This design was run with a modified .lib file in place of the original IHP SG13G2 PDK's. Gate delays, capacitances and power were changed (see the excerpt below), so these are not the results of the original IHP SG13G2. The PDK's .lef, .gds and wire RC files are unchanged.

===== config.mk =====
export PLATFORM = ihp-sg13g2
export DESIGN_NAME = alu_rr_sched_flat
export DESIGN_NICKNAME = d
export VERILOG_FILES = /design/src/rtl/alu_pkg.sv /design/src/rtl/alu_rr_sched_if.sv /design/src/rtl/alu_core.sv /design/src/rtl/alu_rr_sched.sv /design/src/flat_wrapper.sv
export SDC_FILE = /design/constraint.sdc
export NUM_CORES = 1
export LEC_CHECK = 0
export ABC_AREA = 1
export BUFFER_PORTS_ARGS = -buffer_cell sg13g2_buf_1
export CORE_ASPECT_RATIO = 1.4
export CORE_MARGIN = 20
export CORE_UTILIZATION = 40
export DETAILED_ROUTE_END_ITERATION = 12
export LIB_FILES = /design/modified/sg13g2_stdcell_typ_1p20V_25C.lib
export PLACE_DENSITY = 0.6
export SLEW_MARGIN = 5
export SYNTH_ARGS = -nofsm -noshare
export SYNTH_HDL_FRONTEND = slang
export SYNTH_SLANG_ARGS = --single-unit

===== constraint.sdc =====
create_clock -name clk -period 1.2 [get_ports clk]
set_input_delay 0 -clock clk [delete_from_list [all_inputs] [get_ports clk]]
set_output_delay 0 -clock clk [all_outputs]
set_load 0.01 [all_outputs]

===== src/rtl/alu_pkg.sv =====
// Shared opcodes, widths and FSM state encoding for the round-robin ALU scheduler.
package alu_pkg;
   localparam int ALU_IN_W  = 4;
   localparam int ALU_OUT_W = 6;

   localparam logic [2:0] OP_PASS = 3'b000;
   localparam logic [2:0] OP_ADD  = 3'b001;
   localparam logic [2:0] OP_SUB  = 3'b010;
   localparam logic [2:0] OP_INC  = 3'b011;
   localparam logic [2:0] OP_DEC  = 3'b100;
   localparam logic [2:0] OP_MAX  = 3'b101;
   localparam logic [2:0] OP_MIN  = 3'b110;
   localparam logic [2:0] OP_AVG  = 3'b111;

   typedef enum logic [1:0] {
      ST_IDLE = 2'd0,
      ST_EXEC = 2'd1,
      ST_RESP = 2'd2
   } state_e;
endpackage


===== src/rtl/alu_rr_sched_if.sv =====
// Requester command buses and tagged response port of the shared ALU scheduler.
interface alu_rr_sched_if #(
   parameter int NREQ = 4,
   parameter int IDW  = 2
);
   import alu_pkg::*;

   logic [NREQ-1:0]                req_valid;
   logic [NREQ-1:0]                req_ready;
   logic [NREQ-1:0][2:0]           req_op;
   logic [NREQ-1:0][ALU_IN_W-1:0]  req_a;
   logic [NREQ-1:0][ALU_IN_W-1:0]  req_b;
   logic                           rsp_valid;
   logic                           rsp_ready;
   logic [ALU_OUT_W-1:0]           rsp_data;
   logic [IDW-1:0]                 rsp_id;

   modport master (
      output req_valid, req_op, req_a, req_b, rsp_ready,
      input  req_ready, rsp_valid, rsp_data, rsp_id
   );
   modport slave (
      input  req_valid, req_op, req_a, req_b, rsp_ready,
      output req_ready, rsp_valid, rsp_data, rsp_id
   );
endinterface


===== src/rtl/alu_core.sv =====
// Combinational 4-bit, 8-function ALU producing a 6-bit modulo-64 result.
module alu_core
   import alu_pkg::*;
(
   input  logic [2:0]           op,
   input  logic [ALU_IN_W-1:0]  a,
   input  logic [ALU_IN_W-1:0]  b,
   output logic [ALU_OUT_W-1:0] result
);
   logic [ALU_OUT_W-1:0] a_x, b_x;
   logic [ALU_IN_W:0]    sum_h;

   assign a_x   = ALU_OUT_W'(a);
   assign b_x   = ALU_OUT_W'(b);
   // Average keeps only the 5-bit sum before halving, so 15+15 averages to 15.
   assign sum_h = {1'b0, a} + {1'b0, b};

   always_comb begin
      result = a_x;
      case (op)
         OP_PASS: result = a_x;
         OP_ADD:  result = a_x + b_x;
         OP_SUB:  result = a_x - b_x;
         OP_INC:  result = a_x + ALU_OUT_W'(1);
         OP_DEC:  result = a_x - ALU_OUT_W'(1);
         OP_MAX:  result = (a >= b) ? a_x : b_x;
         OP_MIN:  result = (a <= b) ? a_x : b_x;
         OP_AVG:  result = ALU_OUT_W'(sum_h[ALU_IN_W:1]);
         default: result = a_x;
      endcase
   end
endmodule


===== src/rtl/alu_rr_sched.sv =====
// Round-robin arbiter sharing one ALU among NREQ requesters; IDLE -> EXEC -> RESP per op.
module alu_rr_sched
   import alu_pkg::*;
#(
   parameter int NREQ = 4,
   parameter int IDW  = 2
) (
   input  logic          clk,
   input  logic          rst_n,
   alu_rr_sched_if.slave bus,
   output logic          busy
);
   localparam logic [IDW:0]   NREQ_W = (IDW+1)'(NREQ);
   localparam logic [IDW-1:0] LAST   = IDW'(NREQ-1);

   state_e               state;
   logic [IDW-1:0]       rr_ptr, winner, id_q, rsp_id_q;
   logic [IDW:0]         idx;
   logic                 found;
   logic [2:0]           op_q;
   logic [ALU_IN_W-1:0]  a_q, b_q;
   logic [ALU_OUT_W-1:0] alu_res, rsp_data_q;
   logic                 rsp_valid_q;

   // First valid requester at or above rr_ptr, wrapping modulo NREQ.
   always_comb begin
      found  = 1'b0;
      winner = '0;
      idx    = '0;
      for (int k = 0; k < NREQ; k++) begin
         idx = {1'b0, rr_ptr} + (IDW+1)'(k);
         if (idx >= NREQ_W) idx = idx - NREQ_W;
         if (!found && bus.req_valid[idx[IDW-1:0]]) begin
            found  = 1'b1;
            winner = idx[IDW-1:0];
         end
      end
   end

   always_comb begin
      bus.req_ready = '0;
      if (rst_n && state == ST_IDLE && found) bus.req_ready[winner] = 1'b1;
   end

   alu_core u_alu (
      .op     (op_q),
      .a      (a_q),
      .b      (b_q),
      .result (alu_res)
   );

   always_ff @(posedge clk or negedge rst_n) begin
      if (!rst_n) begin
         state       <= ST_IDLE;
         rr_ptr      <= '0;
         op_q        <= '0;
         a_q         <= '0;
         b_q         <= '0;
         id_q        <= '0;
         rsp_valid_q <= 1'b0;
         rsp_data_q  <= '0;
         rsp_id_q    <= '0;
      end else begin
         case (state)
            ST_IDLE: if (found) begin
               op_q   <= bus.req_op[winner];
               a_q    <= bus.req_a[winner];
               b_q    <= bus.req_b[winner];
               id_q   <= winner;
               rr_ptr <= (winner == LAST) ? '0 : winner + IDW'(1);
               state  <= ST_EXEC;
            end
            ST_EXEC: begin
               rsp_data_q  <= alu_res;
               rsp_id_q    <= id_q;
               rsp_valid_q <= 1'b1;
               state       <= ST_RESP;
            end
            ST_RESP: if (bus.rsp_ready) begin
               rsp_valid_q <= 1'b0;
               state       <= ST_IDLE;
            end
            default: state <= ST_IDLE;
         endcase
      end
   end

   assign bus.rsp_valid = rsp_valid_q;
   assign bus.rsp_data  = rsp_data_q;
   assign bus.rsp_id    = rsp_id_q;
   assign busy          = (state != ST_IDLE);
endmodule


===== src/flat_wrapper.sv =====
// flat-port wrapper written by rule: the top's interface ports become plain ports
module alu_rr_sched_flat import alu_pkg::*;
#(
   parameter int NREQ = 4,
   parameter int IDW  = 2
)
  (clk, rst_n, busy, bus_req_valid, bus_req_op, bus_req_a, bus_req_b, bus_rsp_ready, bus_req_ready, bus_rsp_valid, bus_rsp_data, bus_rsp_id);
  alu_rr_sched_if #(.NREQ(NREQ), .IDW(IDW)) bus_i ();
  input  logic clk;
  input  logic rst_n;
  output logic busy;
  input wire logic [$bits(bus_i.req_valid)-1:0] bus_req_valid;
  input wire logic [$bits(bus_i.req_op)-1:0] bus_req_op;
  input wire logic [$bits(bus_i.req_a)-1:0] bus_req_a;
  input wire logic [$bits(bus_i.req_b)-1:0] bus_req_b;
  input wire logic [$bits(bus_i.rsp_ready)-1:0] bus_rsp_ready;
  output wire logic [$bits(bus_i.req_ready)-1:0] bus_req_ready;
  output wire logic [$bits(bus_i.rsp_valid)-1:0] bus_rsp_valid;
  output wire logic [$bits(bus_i.rsp_data)-1:0] bus_rsp_data;
  output wire logic [$bits(bus_i.rsp_id)-1:0] bus_rsp_id;
  assign bus_i.req_valid = bus_req_valid;
  assign bus_i.req_op = bus_req_op;
  assign bus_i.req_a = bus_req_a;
  assign bus_i.req_b = bus_req_b;
  assign bus_i.rsp_ready = bus_rsp_ready;
  assign bus_req_ready = bus_i.req_ready;
  assign bus_rsp_valid = bus_i.rsp_valid;
  assign bus_rsp_data = bus_i.rsp_data;
  assign bus_rsp_id = bus_i.rsp_id;
  alu_rr_sched #(.NREQ(NREQ), .IDW(IDW)) u_core (.clk(clk), .rst_n(rst_n), .bus(bus_i), .busy(busy));
endmodule

===== ihp-sg13g2_excerpts/config.mk =====
# From ihp-sg13g2/config.mk (excerpt)
# A value set with ?= is a default, which the design's own settings replace.
export DONT_USE_CELLS += \
sg13g2_lgcp_1 \
sg13g2_sighold \
sg13g2_slgcp_1 \
sg13g2_dfrbp_2
export IO_PLACER_V ?= Metal2
export IO_PLACER_H ?= Metal3
export CORE_MARGIN ?= 17.5
export PLACE_DENSITY ?= 0.65
export MIN_ROUTING_LAYER    ?= Metal2
export MAX_ROUTING_LAYER    ?= Metal5

===== ihp-sg13g2_excerpts/tech.lef =====
# From ihp-sg13g2/lef/sg13g2_tech.lef (excerpt)
LAYER Metal1
  TYPE ROUTING ;
  DIRECTION HORIZONTAL ;
  PITCH 0.42 ;
  WIDTH 0.16 ;
END Metal1
LAYER Metal2
  TYPE ROUTING ;
  DIRECTION VERTICAL ;
  PITCH 0.48 ;
  WIDTH 0.20 ;
END Metal2
LAYER Metal3
  TYPE ROUTING ;
  DIRECTION HORIZONTAL ;
  PITCH 0.42 ;
  WIDTH 0.20 ;
END Metal3
LAYER Metal4
  TYPE ROUTING ;
  DIRECTION VERTICAL ;
  PITCH 0.48 ;
  WIDTH 0.20 ;
END Metal4
LAYER Metal5
  TYPE ROUTING ;
  DIRECTION HORIZONTAL ;
  PITCH 0.42 ;
  WIDTH 0.20 ;
END Metal5
# From ihp-sg13g2/lef/sg13g2_stdcell.lef (excerpt)
SITE CoreSite
  CLASS CORE ;
  SIZE 0.48 BY 3.78 ;
END CoreSite

===== ihp-sg13g2_excerpts/setRC.tcl =====
# From ihp-sg13g2/setRC.tcl (excerpt)
# Resistance in kohm and capacitance in pF, per um of wire. Final timing uses extracted values instead.
set_layer_rc -layer Metal2 -resistance 2.53519E-03 -capacitance 1.69121E-04
set_layer_rc -layer Metal3 -resistance 1.54329E-03 -capacitance 1.82832E-04
set_layer_rc -layer Metal4 -resistance 6.31424E-04 -capacitance 1.66454E-04
set_layer_rc -layer Metal5 -resistance 6.84051E-04 -capacitance 8.57431E-05
set_wire_rc -signal -resistance 2.07259E-03 -capacitance 1.73072E-04
set_wire_rc -clock -resistance 2.48603E-03 -capacitance 1.44812E-04

===== ihp-sg13g2_excerpts/modified/cells.lib =====
/* modified .lib: these are not the original PDK's values */
/* An excerpt, not the whole library; the values are the modified ones that the flow read. Cells:
   for some kinds of gate, the type with the most total area after synthesis of the first run. It
   also covers part of the worst setup path after layout of the first run. Some of that path's arcs
   have their delay table, with only the index points near the path's slews and loads. Further
   tables are examples, with their first few index points only. Everything else is left out. */
/* /design/modified/sg13g2_stdcell_typ_1p20V_25C.lib (modified) */
library (sg13g2_stdcell_typ_1p20V_25C) {
  delay_model : table_lookup;
  capacitive_load_unit (1,pf);
  leakage_power_unit : "1pW";
  time_unit : "1ns";
  voltage_unit : "1V";
  input_threshold_pct_fall : 50;
  input_threshold_pct_rise : 50;
  nom_voltage : 1.2;
  output_threshold_pct_fall : 50;
  output_threshold_pct_rise : 50;
  slew_lower_threshold_pct_fall : 20;
  slew_lower_threshold_pct_rise : 20;
  slew_upper_threshold_pct_fall : 80;
  slew_upper_threshold_pct_rise : 80;
  power_lut_template (POWER_7x7ds1) {
    variable_1 : input_transition_time;
    variable_2 : total_output_net_capacitance;
  }
  lu_table_template (TIMING_DELAY_7x7ds1) {
    variable_1 : input_net_transition;
    variable_2 : total_output_net_capacitance;
  }
  power_lut_template (passive_POWER_7x1ds1) {
    variable_1 : input_transition_time;
  }
  cell (sg13g2_a21oi_1) {
    area : 9.072;
    cell_leakage_power : 235.823;
    pin (Y) {
      direction : "output";
      function : "!((A1*A2)+B1)";
      timing () {
        related_pin : "A1";
        timing_sense : negative_unate;
        timing_type : combinational;
        cell_rise (TIMING_DELAY_7x7ds1) {
          index_1 ("0.0186, 0.0966, 0.174");
          index_2 ("0.001, 0.0234, 0.039");
          values ( \
            "0.0286152, 0.109009, 0.163929", \
            "0.0443152, 0.128809, 0.183988", \
            "0.0529093, 0.145456, 0.201337" \
          );
        }
      }
      internal_power () {
        related_pin : "B1";
        rise_power (POWER_7x7ds1) {
          index_1 ("0.0186, 0.0966");
          index_2 ("0.001, 0.0234");
          values ( \
            "0.00211659, 0.00253889", \
            "0.00206049, 0.00230401" \
          );
        }
      }
    }
    pin (A1) {
      direction : "input";
      capacitance : 0.00319476;
      rise_capacitance : 0.00316508;
      fall_capacitance : 0.00322444;
    }
    pin (A2) {
      direction : "input";
      capacitance : 0.00323246;
      rise_capacitance : 0.00328157;
      fall_capacitance : 0.00318335;
    }
    pin (B1) {
      direction : "input";
      capacitance : 0.00305099;
      rise_capacitance : 0.00312573;
      fall_capacitance : 0.00297626;
    }
  }
  cell (sg13g2_and2_1) {
    area : 9.072;
    cell_leakage_power : 266.963;
    pin (X) {
      direction : "output";
      function : "(A*B)";
      timing () {
        related_pin : "B";
        timing_sense : positive_unate;
        timing_type : combinational;
        cell_fall (TIMING_DELAY_7x7ds1) {
          index_1 ("0.0186, 0.0966");
          index_2 ("0.001, 0.0234");
          values ( \
            "0.0337946, 0.0648808", \
            "0.0535512, 0.0852593" \
          );
        }
      }
    }
    pin (A) {
      direction : "input";
      capacitance : 0.00305107;
      rise_capacitance : 0.00305324;
      fall_capacitance : 0.00304889;
    }
    pin (B) {
      direction : "input";
      capacitance : 0.00304334;
      rise_capacitance : 0.0031074;
      fall_capacitance : 0.00297929;
    }
  }
  cell (sg13g2_buf_1) {
    area : 7.2576;
    pin (X) {
      direction : "output";
      function : "A";
      timing () {
        related_pin : "A";
        timing_sense : positive_unate;
        timing_type : combinational;
        cell_fall (TIMING_DELAY_7x7ds1) {
          index_1 ("0.0186, 0.0966, 0.174");
          index_2 ("0.0234, 0.039");
          values ( \
            "0.0906284, 0.11993", \
            "0.119394, 0.148751", \
            "0.13731, 0.166758" \
          );
        }
      }
    }
    pin (A) {
      direction : "input";
      capacitance : 0.00228602;
      rise_capacitance : 0.00231566;
      fall_capacitance : 0.00225639;
    }
  }
  cell (sg13g2_buf_8) {
    area : 23.5872;
    cell_leakage_power : 928.205;
    pin (X) {
      direction : "output";
      function : "A";
    }
    pin (A) {
      direction : "input";
      capacitance : 0.00865144;
      rise_capacitance : 0.00879594;
      fall_capacitance : 0.00850695;
    }
  }
  cell (sg13g2_dfrbpq_1) {
    area : 48.9888;
    cell_leakage_power : 627.935;
    pin (Q) {
      direction : "output";
      function : "IQ";
    }
    pin (CLK) {
      direction : "input";
      capacitance : 0.00404373;
      rise_capacitance : 0.00433525;
      fall_capacitance : 0.00370363;
      internal_power () {
        rise_power (passive_POWER_7x1ds1) {
          index_1 ("0.0186, 0.0966, 0.174");
          values ( \
            "0.0165702, 0.0159907, 0.0160303" \
          );
        }
      }
    }
    pin (D) {
      direction : "input";
      capacitance : 0.00207265;
      rise_capacitance : 0.00205791;
      fall_capacitance : 0.00208739;
    }
    pin (RESET_B) {
      direction : "input";
      capacitance : 0.00742652;
      rise_capacitance : 0.00744102;
      fall_capacitance : 0.00741443;
    }
    ff (IQ,IQN) {
      clear : "RESET_B'";
      clocked_on : "CLK";
      next_state : "D";
    }
  }
  cell (sg13g2_dfrbpq_2) {
    area : 50.8032;
    pin (Q) {
      direction : "output";
      function : "IQ";
      timing () {
        related_pin : "CLK";
        timing_sense : non_unate;
        timing_type : rising_edge;
        cell_fall (TIMING_DELAY_7x7ds1) {
          index_1 ("0.0186, 0.0966");
          index_2 ("0.001, 0.0468");
          values ( \
            "0.141777, 0.194794", \
            "0.173717, 0.226673" \
          );
        }
      }
    }
    pin (CLK) {
      direction : "input";
      capacitance : 0.00405743;
      rise_capacitance : 0.00434944;
      fall_capacitance : 0.00371674;
    }
    pin (D) {
      direction : "input";
      capacitance : 0.00207799;
      rise_capacitance : 0.00206346;
      fall_capacitance : 0.00209253;
    }
    pin (RESET_B) {
      direction : "input";
      capacitance : 0.00749085;
      rise_capacitance : 0.00750598;
      fall_capacitance : 0.00747825;
    }
    ff (IQ,IQN) {
      clear : "RESET_B'";
      clocked_on : "CLK";
      next_state : "D";
    }
  }
  cell (sg13g2_inv_1) {
    area : 5.4432;
    cell_leakage_power : 110.886;
    pin (Y) {
      direction : "output";
      function : "!(A)";
    }
    pin (A) {
      direction : "input";
      capacitance : 0.00298215;
      rise_capacitance : 0.00303597;
      fall_capacitance : 0.00292834;
    }
  }
  cell (sg13g2_inv_2) {
    area : 7.2576;
    pin (Y) {
      direction : "output";
      function : "!(A)";
      timing () {
        related_pin : "A";
        timing_sense : negative_unate;
        timing_type : combinational;
        cell_fall (TIMING_DELAY_7x7ds1) {
          index_1 ("0.0186, 0.0966");
          index_2 ("0.001, 0.0468");
          values ( \
            "0.0160916, 0.0666502", \
            "0.0318228, 0.109042" \
          );
        }
      }
    }
    pin (A) {
      direction : "input";
      capacitance : 0.00590188;
      rise_capacitance : 0.00600746;
      fall_capacitance : 0.00579628;
    }
  }
  cell (sg13g2_mux2_1) {
    area : 18.144;
    cell_leakage_power : 519.775;
    pin (X) {
      direction : "output";
      function : "(!S*A0)+(S*A1)";
      timing () {
        related_pin : "A0";
        timing_sense : positive_unate;
        timing_type : combinational;
        cell_rise (TIMING_DELAY_7x7ds1) {
          index_1 ("0.0186, 0.0966");
          index_2 ("0.001, 0.0234");
          values ( \
            "0.0629876, 0.119291", \
            "0.0913016, 0.14787" \
          );
        }
      }
    }
    pin (A0) {
      direction : "input";
      capacitance : 0.00333666;
      rise_capacitance : 0.00338761;
      fall_capacitance : 0.0032857;
    }
    pin (A1) {
      direction : "input";
      capacitance : 0.00346153;
      rise_capacitance : 0.00351228;
      fall_capacitance : 0.00341078;
    }
    pin (S) {
      direction : "input";
      capacitance : 0.00606037;
      rise_capacitance : 0.00611591;
      fall_capacitance : 0.00600484;
    }
  }
  cell (sg13g2_nand2_1) {
    area : 7.2576;
    cell_leakage_power : 133.243;
    pin (Y) {
      direction : "output";
      function : "!(A*B)";
      timing () {
        related_pin : "A";
        timing_sense : negative_unate;
        timing_type : combinational;
        cell_rise (TIMING_DELAY_7x7ds1) {
          index_1 ("0.0186, 0.0966, 0.174");
          index_2 ("0.001, 0.0234");
          values ( \
            "0.0199918, 0.0764371", \
            "0.0384609, 0.113971", \
            "0.0476778, 0.143711" \
          );
        }
      }
    }
    pin (A) {
      direction : "input";
      capacitance : 0.00369399;
      rise_capacitance : 0.00374738;
      fall_capacitance : 0.0036406;
    }
    pin (B) {
      direction : "input";
      capacitance : 0.00381199;
      rise_capacitance : 0.00396292;
      fall_capacitance : 0.00366106;
    }
  }
  cell (sg13g2_nor2_1) {
    area : 7.2576;
    cell_leakage_power : 143.458;
    pin (Y) {
      direction : "output";
      function : "!(A+B)";
      internal_power () {
        related_pin : "B";
        rise_power (POWER_7x7ds1) {
          index_1 ("0.0186, 0.0966");
          index_2 ("0.001, 0.0234");
          values ( \
            "0.00283408, 0.00336417", \
            "0.00272824, 0.0030428" \
          );
        }
      }
    }
    pin (A) {
      direction : "input";
      capacitance : 0.00431777;
      rise_capacitance : 0.0042773;
      fall_capacitance : 0.00435824;
    }
    pin (B) {
      direction : "input";
      capacitance : 0.00414507;
      rise_capacitance : 0.00424973;
      fall_capacitance : 0.00404038;
    }
  }
  cell (sg13g2_nor3_1) {
    area : 9.072;
    pin (Y) {
      direction : "output";
      function : "!(A+B+C)";
      timing () {
        related_pin : "C";
        timing_sense : negative_unate;
        timing_type : combinational;
        cell_rise (TIMING_DELAY_7x7ds1) {
          index_1 ("0.0186, 0.0966, 0.174");
          index_2 ("0.001, 0.0234");
          values ( \
            "0.0280347, 0.130511", \
            "0.0407633, 0.145513", \
            "0.0491628, 0.16098" \
          );
        }
      }
    }
    pin (A) {
      direction : "input";
      capacitance : 0.00427559;
      rise_capacitance : 0.00421758;
      fall_capacitance : 0.00433358;
    }
    pin (B) {
      direction : "input";
      capacitance : 0.00429161;
      rise_capacitance : 0.00427796;
      fall_capacitance : 0.00430527;
    }
    pin (C) {
      direction : "input";
      capacitance : 0.00411624;
      rise_capacitance : 0.00422618;
      fall_capacitance : 0.0040063;
    }
  }
  cell (sg13g2_o21ai_1) {
    area : 9.072;
    cell_leakage_power : 149.435;
    pin (Y) {
      direction : "output";
      function : "!((A1+A2)*B1)";
      timing () {
        related_pin : "A2";
        timing_sense : negative_unate;
        timing_type : combinational;
        cell_rise (TIMING_DELAY_7x7ds1) {
          index_1 ("0.0186, 0.0966");
          index_2 ("0.001, 0.0234, 0.039");
          values ( \
            "0.0304116, 0.112509, 0.168343", \
            "0.0457066, 0.131036, 0.187052" \
          );
        }
      }
    }
    pin (A1) {
      direction : "input";
      capacitance : 0.00414701;
      rise_capacitance : 0.00426094;
      fall_capacitance : 0.00403307;
    }
    pin (A2) {
      direction : "input";
      capacitance : 0.00410894;
      rise_capacitance : 0.00433887;
      fall_capacitance : 0.003879;
    }
    pin (B1) {
      direction : "input";
      capacitance : 0.00394784;
      rise_capacitance : 0.00405853;
      fall_capacitance : 0.00383716;
    }
  }
  cell (sg13g2_xnor2_1) {
    area : 14.5152;
    cell_leakage_power : 348.633;
    pin (Y) {
      direction : "output";
      function : "!(A^B)";
      timing () {
        related_pin : "A";
        timing_sense : non_unate;
        timing_type : combinational;
        cell_rise (TIMING_DELAY_7x7ds1) {
          index_1 ("0.0186, 0.0966, 0.174");
          index_2 ("0.001, 0.0234, 0.039");
          values ( \
            "0.0456927, 0.156589, 0.232131", \
            "0.0688278, 0.18361, 0.259458", \
            "0.0831996, 0.206948, 0.283452" \
          );
        }
      }
    }
    pin (A) {
      direction : "input";
      capacitance : 0.00742076;
      rise_capacitance : 0.00746457;
      fall_capacitance : 0.00737695;
    }
    pin (B) {
      direction : "input";
      capacitance : 0.00671657;
      rise_capacitance : 0.00674469;
      fall_capacitance : 0.00668845;
    }
  }
}

(results with the modified .lib)
; ---- Word level (Yosys, flattened, before mapping)
; Index checks and enable logic that the tools add are counted.
[word_totals]
wordCells = 100
reg_bits = 26
in_bits = 51
out_inout_bits = 14
[op_classes]
add_sub_neg = 13
n_eq_ne = 12
order_cmp = 12
muxes = 38
n_reduce_logical = 16
[ops]
columns = operator, n
row1 = 6-bit one-hot mux with 8 select lines, 1
row2 = 2-bit 2-to-1 mux, 11
row3 = 4-bit 2-to-1 mux, 5
row4 = 4-bit binary-select mux with 2-bit select, 2
row5 = 2-bit by 3-bit less-than comparator with 1-bit output (second input constant), 5
row6 = 3-bit == test (second input constant), 4
row7 = 4-bit by 4-bit adder with 5-bit output, 2
row8 = 1-bit 2-to-1 mux, 10
row9 = 3-bit greater-or-equal comparator (second input constant), 3
row10 = 1-bit binary-select mux with 2-bit select, 4
row11 = 2-bit by 1-bit subtractor with 2-bit output (second input constant), 4
row12 = 2-bit by 2-bit adder with 3-bit output (second input constant), 2
row13 = 3-bit binary-select mux with 2-bit select, 1
row14 = 3-bit by 2-bit == test with 1-bit output (second input constant), 2
row15 = 1-bit logical AND, 6
row16 = 2-bit one-hot mux with 3 select lines, 1
row17 = 2-bit AND reduction, 3
row18 = 4-bit by 1-bit adder with 5-bit output (second input constant), 1
row19 = 4-bit by 1-bit subtractor with 5-bit output (second input constant), 1
row20 = 4-bit by 4-bit subtractor with 5-bit output, 1
row21 = 2-bit == test (second input constant), 2
row22 = 4-bit greater-or-equal comparator, 1
row23 = 4-bit less-or-equal comparator, 1
row24 = 2-bit nonzero test, 2
row25 = 14 further kinds, 16

; ---- Depth between registers and ports, before layout
; Gate-level depths: netlist of the first run.
[logic_depth]
word_depth = 19
mapped_depth = 14
mapped_depth_nobuf = 12

; ---- Hierarchy
; From an unflattened synthesis of the first run, not the netlist that was laid out.
[hier_totals]
cells_unflattened = 391
area_unflattened_um2 = 4849.7
[by_module_without_submodules]
columns = module, area_per_inst_um2, seq_area_each_um2, n_inst, cells_per_inst
row1 = alu_rr_sched, 3641.5, 1273.7, 1, 248
row2 = alu_core, 1208.3, 0.0, 1, 143

; ---- Least setup slack after synthesis of the first run
; Ideal clock, no wire load.
[synth_path]
path_kind = flip-flop to flip-flop
start = register u_core.rr_ptr[0]
end = register u_core.a_q[2]
arrival_ns = 0.791
slack_ns = 0.308
path_stages_with_launch = 13
path_cell_list = dfrbpq_1 -> buf_16 -> buf_16 -> nor2_2 -> o21ai_1 -> nor2_1 -> nor2b_1 -> nor2_1 -> o21ai_1 -> buf_8 -> nor3_1 -> nor3_1 -> a21oi_1
[synth_via]
elab_chain_len = 16
elab_cells_between_ends = 40
classes_between = add/sub (7) / order compare (4) / mux (22) / reduce/logical (7)
[synth_lines]
columns = element, line_no
row1 = start: declaration, alu_rr_sched.sv:17  ; logic [IDW-1:0] rr_ptr, winner, id_q, rsp_id_q;
row2 = start signal: assignment, alu_rr_sched.sv:70  ; rr_ptr <= (winner == LAST) ? '0 : winner + IDW'(1);
row3 = branches (longest 16 deep; another with 2-bit by 1-bit adder with 3-bit output), -
row4 = end signal: assignment, alu_rr_sched.sv:67  ; a_q <= bus.req_a[winner];
row5 = end: declaration, alu_rr_sched.sv:21  ; logic [ALU_IN_W-1:0] a_q, b_q;
; Several ways; the timed one is not identified. The select of a mux whose other input is x is not followed.
; A chain may end at the register's enable or synchronous reset.

; ---- Worst setup path in the final report of the first run
[layout_path]
start = register u_core.rr_ptr[0]
end = output bus_req_ready[1]
[layout_via]
elab_chain_len = 19
elab_cells_between_ends = 44
classes_between = add/sub (7) / order compare (6) / mux (23) / reduce/logical (8)
[layout_lines]
columns = element, line_no
row1 = branches (longest 18 deep; another with 2-bit by 1-bit adder with 3-bit output), -
row2 = 4-bit 2-to-1 mux (*), alu_rr_sched.sv:42  ; if (rst_n && state == ST_IDLE && found) bus.req_ready[winner] = 1'b1;
row3 = end: declaration, flat_wrapper.sv:17  ; output wire logic [$bits(bus_i.req_ready)-1:0] bus_req_ready;
; Every way passes the cells marked *. The select of a mux whose other input is x is not followed.

; ---- The excerpt's cells in the synthesized netlist of the first run
[synth_cell_usage]
columns = cell_type, n, area_um2
row1 = dfrbpq_1, 26, 1273.7
row2 = nor2_1, 79, 573.4
row3 = nor3_1, 60, 544.3
row4 = a21oi_1, 46, 417.3
row5 = inv_1, 68, 370.1
row6 = o21ai_1, 19, 172.4
row7 = buf_8, 7, 165.1
row8 = and2_1, 11, 99.8
row9 = nand2_1, 10, 72.6
row10 = xnor2_1, 2, 29.0
row11 = mux2_1, 1, 18.1
row12 = buf_1, 2, 14.5
row13 = inv_2, 1, 7.3
row14 = types not in the excerpt (16), 57, 769.1
row15 = total, 389, 4526.7

; ---- Slew, load and delay along the final worst setup path of the first run
; With extracted wires. A load is pins plus wire; the timer also models wire resistance, so a delay can differ from the table's value at that load.
[layout_path_start]
path_kind = flip-flop to output port
launch_clk_at_ns = 0.1637
[layout_arcs]
columns = cell_type, arc, edges, wire_delay_in_ns, input_transition_ns, fanout, output_load_pF, cell_delay_ns, t_out_ns
row1 = dfrbpq_2, CLK to Q, rise to fall, 0.0000, 0.0480, 8, 0.0336, 0.1913, 0.3550
row2 = buf_2, A to X, fall to fall, 0.0005, 0.0545, 8, 0.0416, 0.1113, 0.4668
row3 = and2_1, B to X, fall to fall, 0.0003, 0.0641, 1, 0.0084, 0.0557, 0.5228
row4 = nor2_2, B to Y, fall to rise, 0.0001, 0.0206, 2, 0.0134, 0.0354, 0.5582
row5 = nor2_1, A to Y, rise to fall, 0.0000, 0.0360, 1, 0.0094, 0.0266, 0.5848
row6 = nor2_2, A to Y, fall to rise, 0.0001, 0.0210, 6, 0.0282, 0.0616, 0.6465
row7 = inv_2, A to Y, rise to fall, 0.0003, 0.0663, 2, 0.0090, 0.0374, 0.6841
row8 = o21ai_1, A2 to Y, fall to rise, 0.0000, 0.0252, 2, 0.0104, 0.0664, 0.7506
row9 = o21ai_1, B1 to Y, rise to fall, 0.0001, 0.0694, 3, 0.0205, 0.0712, 0.8218
row10 = buf_1, A to X, fall to fall, 0.0003, 0.0710, 6, 0.0288, 0.1198, 0.9420
row11 = nor3_1, C to Y, fall to rise, 0.0003, 0.0798, 1, 0.0046, 0.0547, 0.9970
row12 = buf_1, A to X, rise to rise, 0.0000, 0.0521, 1, 0.0143, 0.0865, 1.0835
[layout_path_end]
arrival_ns = 1.0837
required_ns = 1.2000
slack_ns = 0.1163

(results with the modified .lib)
==> run_results.csv, run 1 <==
group,metric,value,unit
status,status,"finished clean",
floorplanning,dieArea,21500,µm²
drt,vias_per_cell,5.57,
global_routing,grt_remaining_overflow,0,
drt,drtAntennaViolNets,0,
critical_path,worst_setup_path_end_kind,"output port",
critical_path,critPathArrivalTime,1080,ps
drt,remaining_drc_errors,0,
timing,setup_violations,0,
finish,layout_common_cells,"buf_1, nor2_1, inv_1",
cts,cts_max_level,2,
placement,io_buffers,64,
synth,syn_area,4530,µm²
cts,cts-buffers-inserted,5,
global_routing,grt_pass1_vias,2708,
timing,fin_tns_setup,0,ps
finish,final_common_cell,"buf_1",
floorplanning,core_area,10800,µm²
floorplanning,chipWidth,130,µm
critical_path,crit_path_start_kind,"register",
drt,wl_metal2,5270,µm
placement,gp_congestion,0.541,
drt,drtPass1Iterations,4,
drt,drt_iter0_drc,146,
cts,cts_tree,"done",
hold_path,min_path_type,"input pin to register",
timing,rsz0062_at_grt,"false",
critical_path,worstPathMaxFanout,8,
critical_path,worstPathRequired,1200,ps
timing,max_freq,923,MHz
critical_path,startpoint,"u_core.rr_ptr[0]$_DFFE_PN0P_",
drt,wl_metal4,350,µm
cts,cts.sinks,26,
critical_path,cp_cell_sequence,"buf_2, and2_1, nor2_2, nor2_1, nor2_2, inv_2, o21ai_1, o21ai_1, buf_1, nor3_1, buf_1",
critical_path,r2r_cells,13,
synth,synthesis.nets,440,
global_routing,grt_pass1_wl,15700,µm
timing,fin_crit_sh,90.3,%
global_routing,grt_use_total,6.24,%
drt,wl_per_cell,19.8,µm
global_routing,grt_max_degree,9,
timing,skew,3.35,ps
floorplanning,n_tap_cell,0,
synth,synth_cell_types,29,
finish,area_growth,16.0,%
global_routing,antenna_found_initial,0,
cts,clock_path_buffers,2,
timing,slew_headroom,90.2,%
flow_run,drv_cap,0,
critical_path,slowest_delay,190,ps
synth,ys_warn_count,1,
synth,synth_seq_cells,26,
synth,synth-seq-area-share,28.1,%
finish,final_net_count,538,
drt,routed_wl,9620,µm
critical_path,r2r-start,"u_core.rr_ptr[0]$_DFFE_PN0P_",
drt,via_count,2713,
finish,finalNonFillerCells,487,
placement,placedCellCount,466,
critical_path,cp-endpoint,"bus_req_ready[1]",
critical_path,critPathKind,"register to output port",
timing,drv_fanout,0,
hold_path,hold_start,"bus_req_op[5]",
timing,fin_crit,1080,ps
cts,cts_root_buffer,"buf_4",
drt,dr_wl_metal3,4000,µm
critical_path,rrSetupSlack,120,ps
floorplanning,fp.dieH,166,µm
cts,insertion_delay,160,ps
timing,drv_slew,0,
floorplanning,start_util,41.9,%
critical_path,r2r_end,"u_core.b_q[0]$_DFFE_PN0P_",
finish,diodes,0,
floorplanning,io-pin-count,65,
floorplanning,rows,32,
synth,synthCells,389,
timing,worst_pin_slew,246,ps
finish,drive_above_1_share,10.1,%
timing,hold_viol_final,0,
placement,dp_hpwl,8010,µm
cts,cts.clk_slew.worst_paths,50,ps
synth,syn_area_per_cell,11.6,µm²
critical_path,cp_slowest_cell,"dfrbpq_2",
==> per-stage QoR <==
stage | utilization (%) | worst slack, ps | area [µm²] | hold WS, ps
finish | 48.6 | 116 | 5250 | 19.7
detailed placement | 45.7 | 93.1 | 4930 | 126
global placement | 45.7 | 97.5 | 4930 | 124
global route | 48.6 | 19.1 | 5250 | 20.1
CTS | 48.6 | 50.6 | 5250 | 13.0
floorplan | - | 308 | 4530 | 57.4
==> area by class of cell <==
class	count	area [µm²]
fill	700	5550
multi-input combinational	273	2470
sequential	26	1280
timing repair buffer	109	974
inverter	72	425
clock buffer	7	102
==> worst max-delay path, delay by kind of cell, from the launching register on <==
family	cells	cell delay [ps]
buffers and inverters	4	360
AND/OR/NAND/NOR	5	240
flip-flops	1	190
AO/OA/AOI/OAI	2	140
==> Yosys cell counts, drive strengths merged <==
cell | instances | area, µm²
nor2b | 9 | 81.6
nor3 | 70 | 708
o21ai | 19 | 172
xnor2 | 2 | 29.0
nand3 | 2 | 18.1
buf | 18 | 356
a21o | 2 | 25.4
inv | 72 | 425
a21oi | 47 | 432
a22oi | 6 | 65.1
dfrbpq | 26 | 1270
nor2 | 89 | 682
mux2 | 1 | 18.1
xor2 | 1 | 14.5
nor4 | 3 | 43.5
and2 | 11 | 99.8
nand2 | 11 | 83.5
==> sequential cells by signal, indices dropped and copies added (netlist names) <==
register and cells:
u_core.bus.rsp_id 2, u_core.bus.rsp_valid 1, u_core.b_q 4, u_core.id_q 2
u_core.a_q 4, u_core.bus.rsp_data 6, u_core.op_q 3, u_core.state 2
u_core.rr_ptr 2
==> worst min-delay path by stage <==
stage / slack [ps] / cells after the start / endpoint
floorplan: 60 / 1 / u_core.bus.rsp_valid$_DFFE_PN0P_
global route: 20 / 5 / u_core.op_q[2]$_DFFE_PN0P_
detailed placement: 130 / 2 / u_core.bus.rsp_valid$_DFFE_PN0P_
CTS: 10 / 5 / u_core.op_q[2]$_DFFE_PN0P_
global placement: 120 / 2 / u_core.bus.rsp_valid$_DFFE_PN0P_
finish: 20 / 5 / u_core.op_q[2]$_DFFE_PN0P_
==> repair_timing <==
| item | CTS | global route |
|---|---|---|
| gates resized for setup | 0 | 1 |
| setup buffers | 2 | 0 |
| hold buffers | 12 | 0 |
| endpoints found under the setup margin | 2 | 8 |
| hold endpoints to repair | 13 | 0 |
| pin swaps | 1 | 0 |
| gates cloned | 0 | 0 |
==> metal layers <==
metal | GRT usage [%] | share of wire [%] | up-vias
Metal5 | 0 | 0 | -
Metal4 | 0 | 3.6 | 0
Metal3 | 8.96 | 42 | 63
Metal2 | 17.1 | 55 | 1182
Metal1 | - | - | 1468
==> kinds of logic (layout without fill, tap and decap cells) <==
group	after synthesis	in the layout	synth area share, %
compound gates	74	74	15.3
mux	1	1	0.401
xor+xnor	3	3	0.962
simple gates	195	195	37.9
buf+inv	90	188	17.2
flops	26	26	28.1
Power of run 1 is left out: the tool's default activity adds up to more than one toggle a clock period on the data nets, which glitch-free logic cannot reach.
==> inputs of run 2 (changes only) <==
--- a/config.mk
+++ b/config.mk
@@ -6,8 +6,8 @@
 export NUM_CORES = 1
 export LEC_CHECK = 0
 export ABC_AREA = 1
-export BUFFER_PORTS_ARGS = -buffer_cell sg13g2_buf_1
-export CORE_ASPECT_RATIO = 1.4
+export BUFFER_PORTS_ARGS = -buffer_cell sg13g2_buf_2
+export CORE_ASPECT_RATIO = 0.6
 export CORE_MARGIN = 20
 export CORE_UTILIZATION = 40
 export DETAILED_ROUTE_END_ITERATION = 12
(results with the modified .lib)
==> run 2 against run 1 <==
Effect of this change: non-clock buffer count decreased by 1; cell count is 0.21% lower; setup slack about the same; highest routed layer unchanged; maximum frequency about the same; flip-flop and latch count unchanged; critical path depth grew 1; hold slack got worse by 3.3 ps; sequential share of layout area down 0.37 points; first-iteration DRC count fell by 36%; clock skew rose by 0.88 ps; via count down 0.52%; global-route usage rose by 0.57 points; critical endpoint is now bus_req_ready[2].
==> run_results.csv, run 2 (synthesis results as in run 1) <==
group,metric,value,unit
drt,drt_iter0_drc,94,
timing,setup_violations,0,
cts,cts_tree,"done",
timing,skew,4.23,ps
finish,final_common_cell,"nor2_1",
cts,clock_path_buffers,2,
drt,wl_per_cell,22.8,µm
critical_path,crit_path_start_kind,"register",
finish,largest_reg_flops,6,
hold_path,min_path_type,"input pin to register",
critical_path,r2r_end,"u_core.a_q[3]$_DFFE_PN0P_",
cts,cts.sinks,26,
hold_path,hold_depth,5,
critical_path,rrSetupSlack,120,ps
floorplanning,start_util,41.7,%
drt,vias_per_cell,5.55,
timing,drv_slew,0,
floorplanning,n_tap_cell,0,
global_routing,grt_pass1_wl,17300,µm
finish,area_growth,17.8,%
finish,diodes,0,
finish,layout_common_cells,"nor2_1, buf_2, inv_1",
finish,final_net_count,537,
critical_path,critPathArrivalTime,1080,ps
timing,fin_tns_setup,0,ps
cts,cts.clk_slew.worst_paths,50,ps
drt,remaining_drc_errors,0,
critical_path,critPathKind,"register to output port",
timing,fin_crit_sh,90.3,%
timing,fin_crit,1080,ps
floorplanning,chipWidth,177,µm
critical_path,cp_slowest_cell,"dfrbpq_2",
critical_path,r2r-start,"u_core.rr_ptr[0]$_DFFE_PN0P_",
placement,io_buffers,64,
critical_path,r2r_cells,11,
floorplanning,dieArea,21700,µm²
drt,routed_wl,11100,µm
floorplanning,io-pin-count,65,
timing,slew_headroom,90.9,%
global_routing,grt_max_degree,9,
floorplanning,fp.dieH,122,µm
timing,drv_fanout,0,
hold_path,worstHoldEndpoint,"u_core.op_q[0]$_DFFE_PN0P_",
flow_run,drv_cap,0,
drt,drtPass1Iterations,4,
global_routing,grt_use_metal2,12.8,%
drt,via_count,2699,
cts,insertion_delay,170,ps
global_routing,antenna_found_initial,0,
status,status,"finished clean",
timing,max_freq,923,MHz
global_routing,grt_use_total,6.82,%
floorplanning,rows,21,
hold_path,hold_start,"bus_req_op[3]",
critical_path,slowest_delay,180,ps
placement,gp_congestion,0.597,
global_routing,grt_use_metal4,0,%
critical_path,worst_setup_path_end_kind,"output port",
critical_path,worstPathRequired,1200,ps
floorplanning,core_area,10900,µm²
critical_path,cp_cell_sequence,"buf_8, and2_1, nor2_2, nor2_1, nor2_2, inv_2, nor3_1, nor3_2, buf_2, buf_1, nor3_1, buf_2",
global_routing,grt_pass1_vias,2888,
global_routing,grt_busiest_layer,"Metal3",
timing,rsz0062_at_grt,"false",
cts,cts_max_level,2,
critical_path,worstPathMaxFanout,7,
drt,drtAntennaViolNets,0,
timing,hold_viol_final,0,
global_routing,grt_remaining_overflow,0,
placement,dp_hpwl,9470,µm
timing,worst_pin_slew,229,ps
global_routing,grt_util_metal3,14.2,%
cts,cts-buffers-inserted,5,
finish,drive_above_1_share,23.0,%
cts,cts_root_buffer,"buf_4",
-- run 2: cell types whose count changed in the layout (fill, tap and decap cells not counted), sizes merged --
cell,delta
buf,-1
-- run 2: how the worst max path moves through the flow --
stage / startpoint / end / slack (ps) / depth (start not counted)
finish: u_core.rr_ptr[0]$_DFFE_PN0P_ / bus_req_ready[2] / 120 / 12
global route: u_core.rr_ptr[1]$_DFFE_PN0P_ / bus_req_ready[2] / 20 / 11
CTS: u_core.rr_ptr[0]$_DFFE_PN0P_ / bus_req_ready[2] / 30 / 10
detailed placement: u_core.rr_ptr[0]$_DFFE_PN0P_ / u_core.a_q[3]$_DFFE_PN0P_ / 100 / 11
global placement: u_core.rr_ptr[0]$_DFFE_PN0P_ / u_core.a_q[3]$_DFFE_PN0P_ / 90 / 11
floorplan: u_core.rr_ptr[0]$_DFFE_PN0P_ / u_core.a_q[2]$_DFFE_PN0P_ / 310 / 12
-- run 2: timing repair --
| action | 4_1_cts | 5_1_grt |
|---|---|---|
| resized for setup | 0 | 7 |
| setup buffers | 0 | 3 |
| hold buffers | 12 | 0 |
| setup endpoints to repair | 0 | 7 |
| hold endpoints to repair | 13 | 0 |
-- run 2: layer usage --
| metal | part of all wire, % | vias up | routed length (µm) |
|---|---|---|---|
| Metal5 | 0 | - | 0 |
| Metal4 | 0.72 | 0 | 80 |
| Metal3 | 57 | 30 | 6370 |
| Metal2 | 42 | 1208 | 4640 |
| Metal1 | - | 1461 | - |
-- run 2: final cells by class --
| cell class | instances | area [µm²] |
|---|---|---|
| fillers | 681 | 5530 |
| multi-input cells | 273 | 2480 |
| flip-flops and latches | 26 | 1280 |
| repair buffers | 108 | 1050 |
| inverters | 72 | 425 |
| clock buffers | 7 | 102 |
-- run 2: metrics by stage --
step	utilization (%)	area [µm²]	std cells	hold WS [ps]	setup slack, ps
floorplan	-	4530	389	57.4	308
global placement	46.0	5000	464	118	91.0
detailed placement	46.0	5000	464	122	99.6
CTS	48.7	5290	483	7.20	30.4
global route	49.1	5330	486	27.3	15.5
finish	49.1	5330	486	16.4	116
-- run 2: worst max-delay path: cells and delay by family, from the launching register on --
kind                   cells  cell delay [ps]
buffers and inverters      5              390
DFF                        1              180
and+or+nand+nor            7              350
Power of run 2 is left out for the same reason.
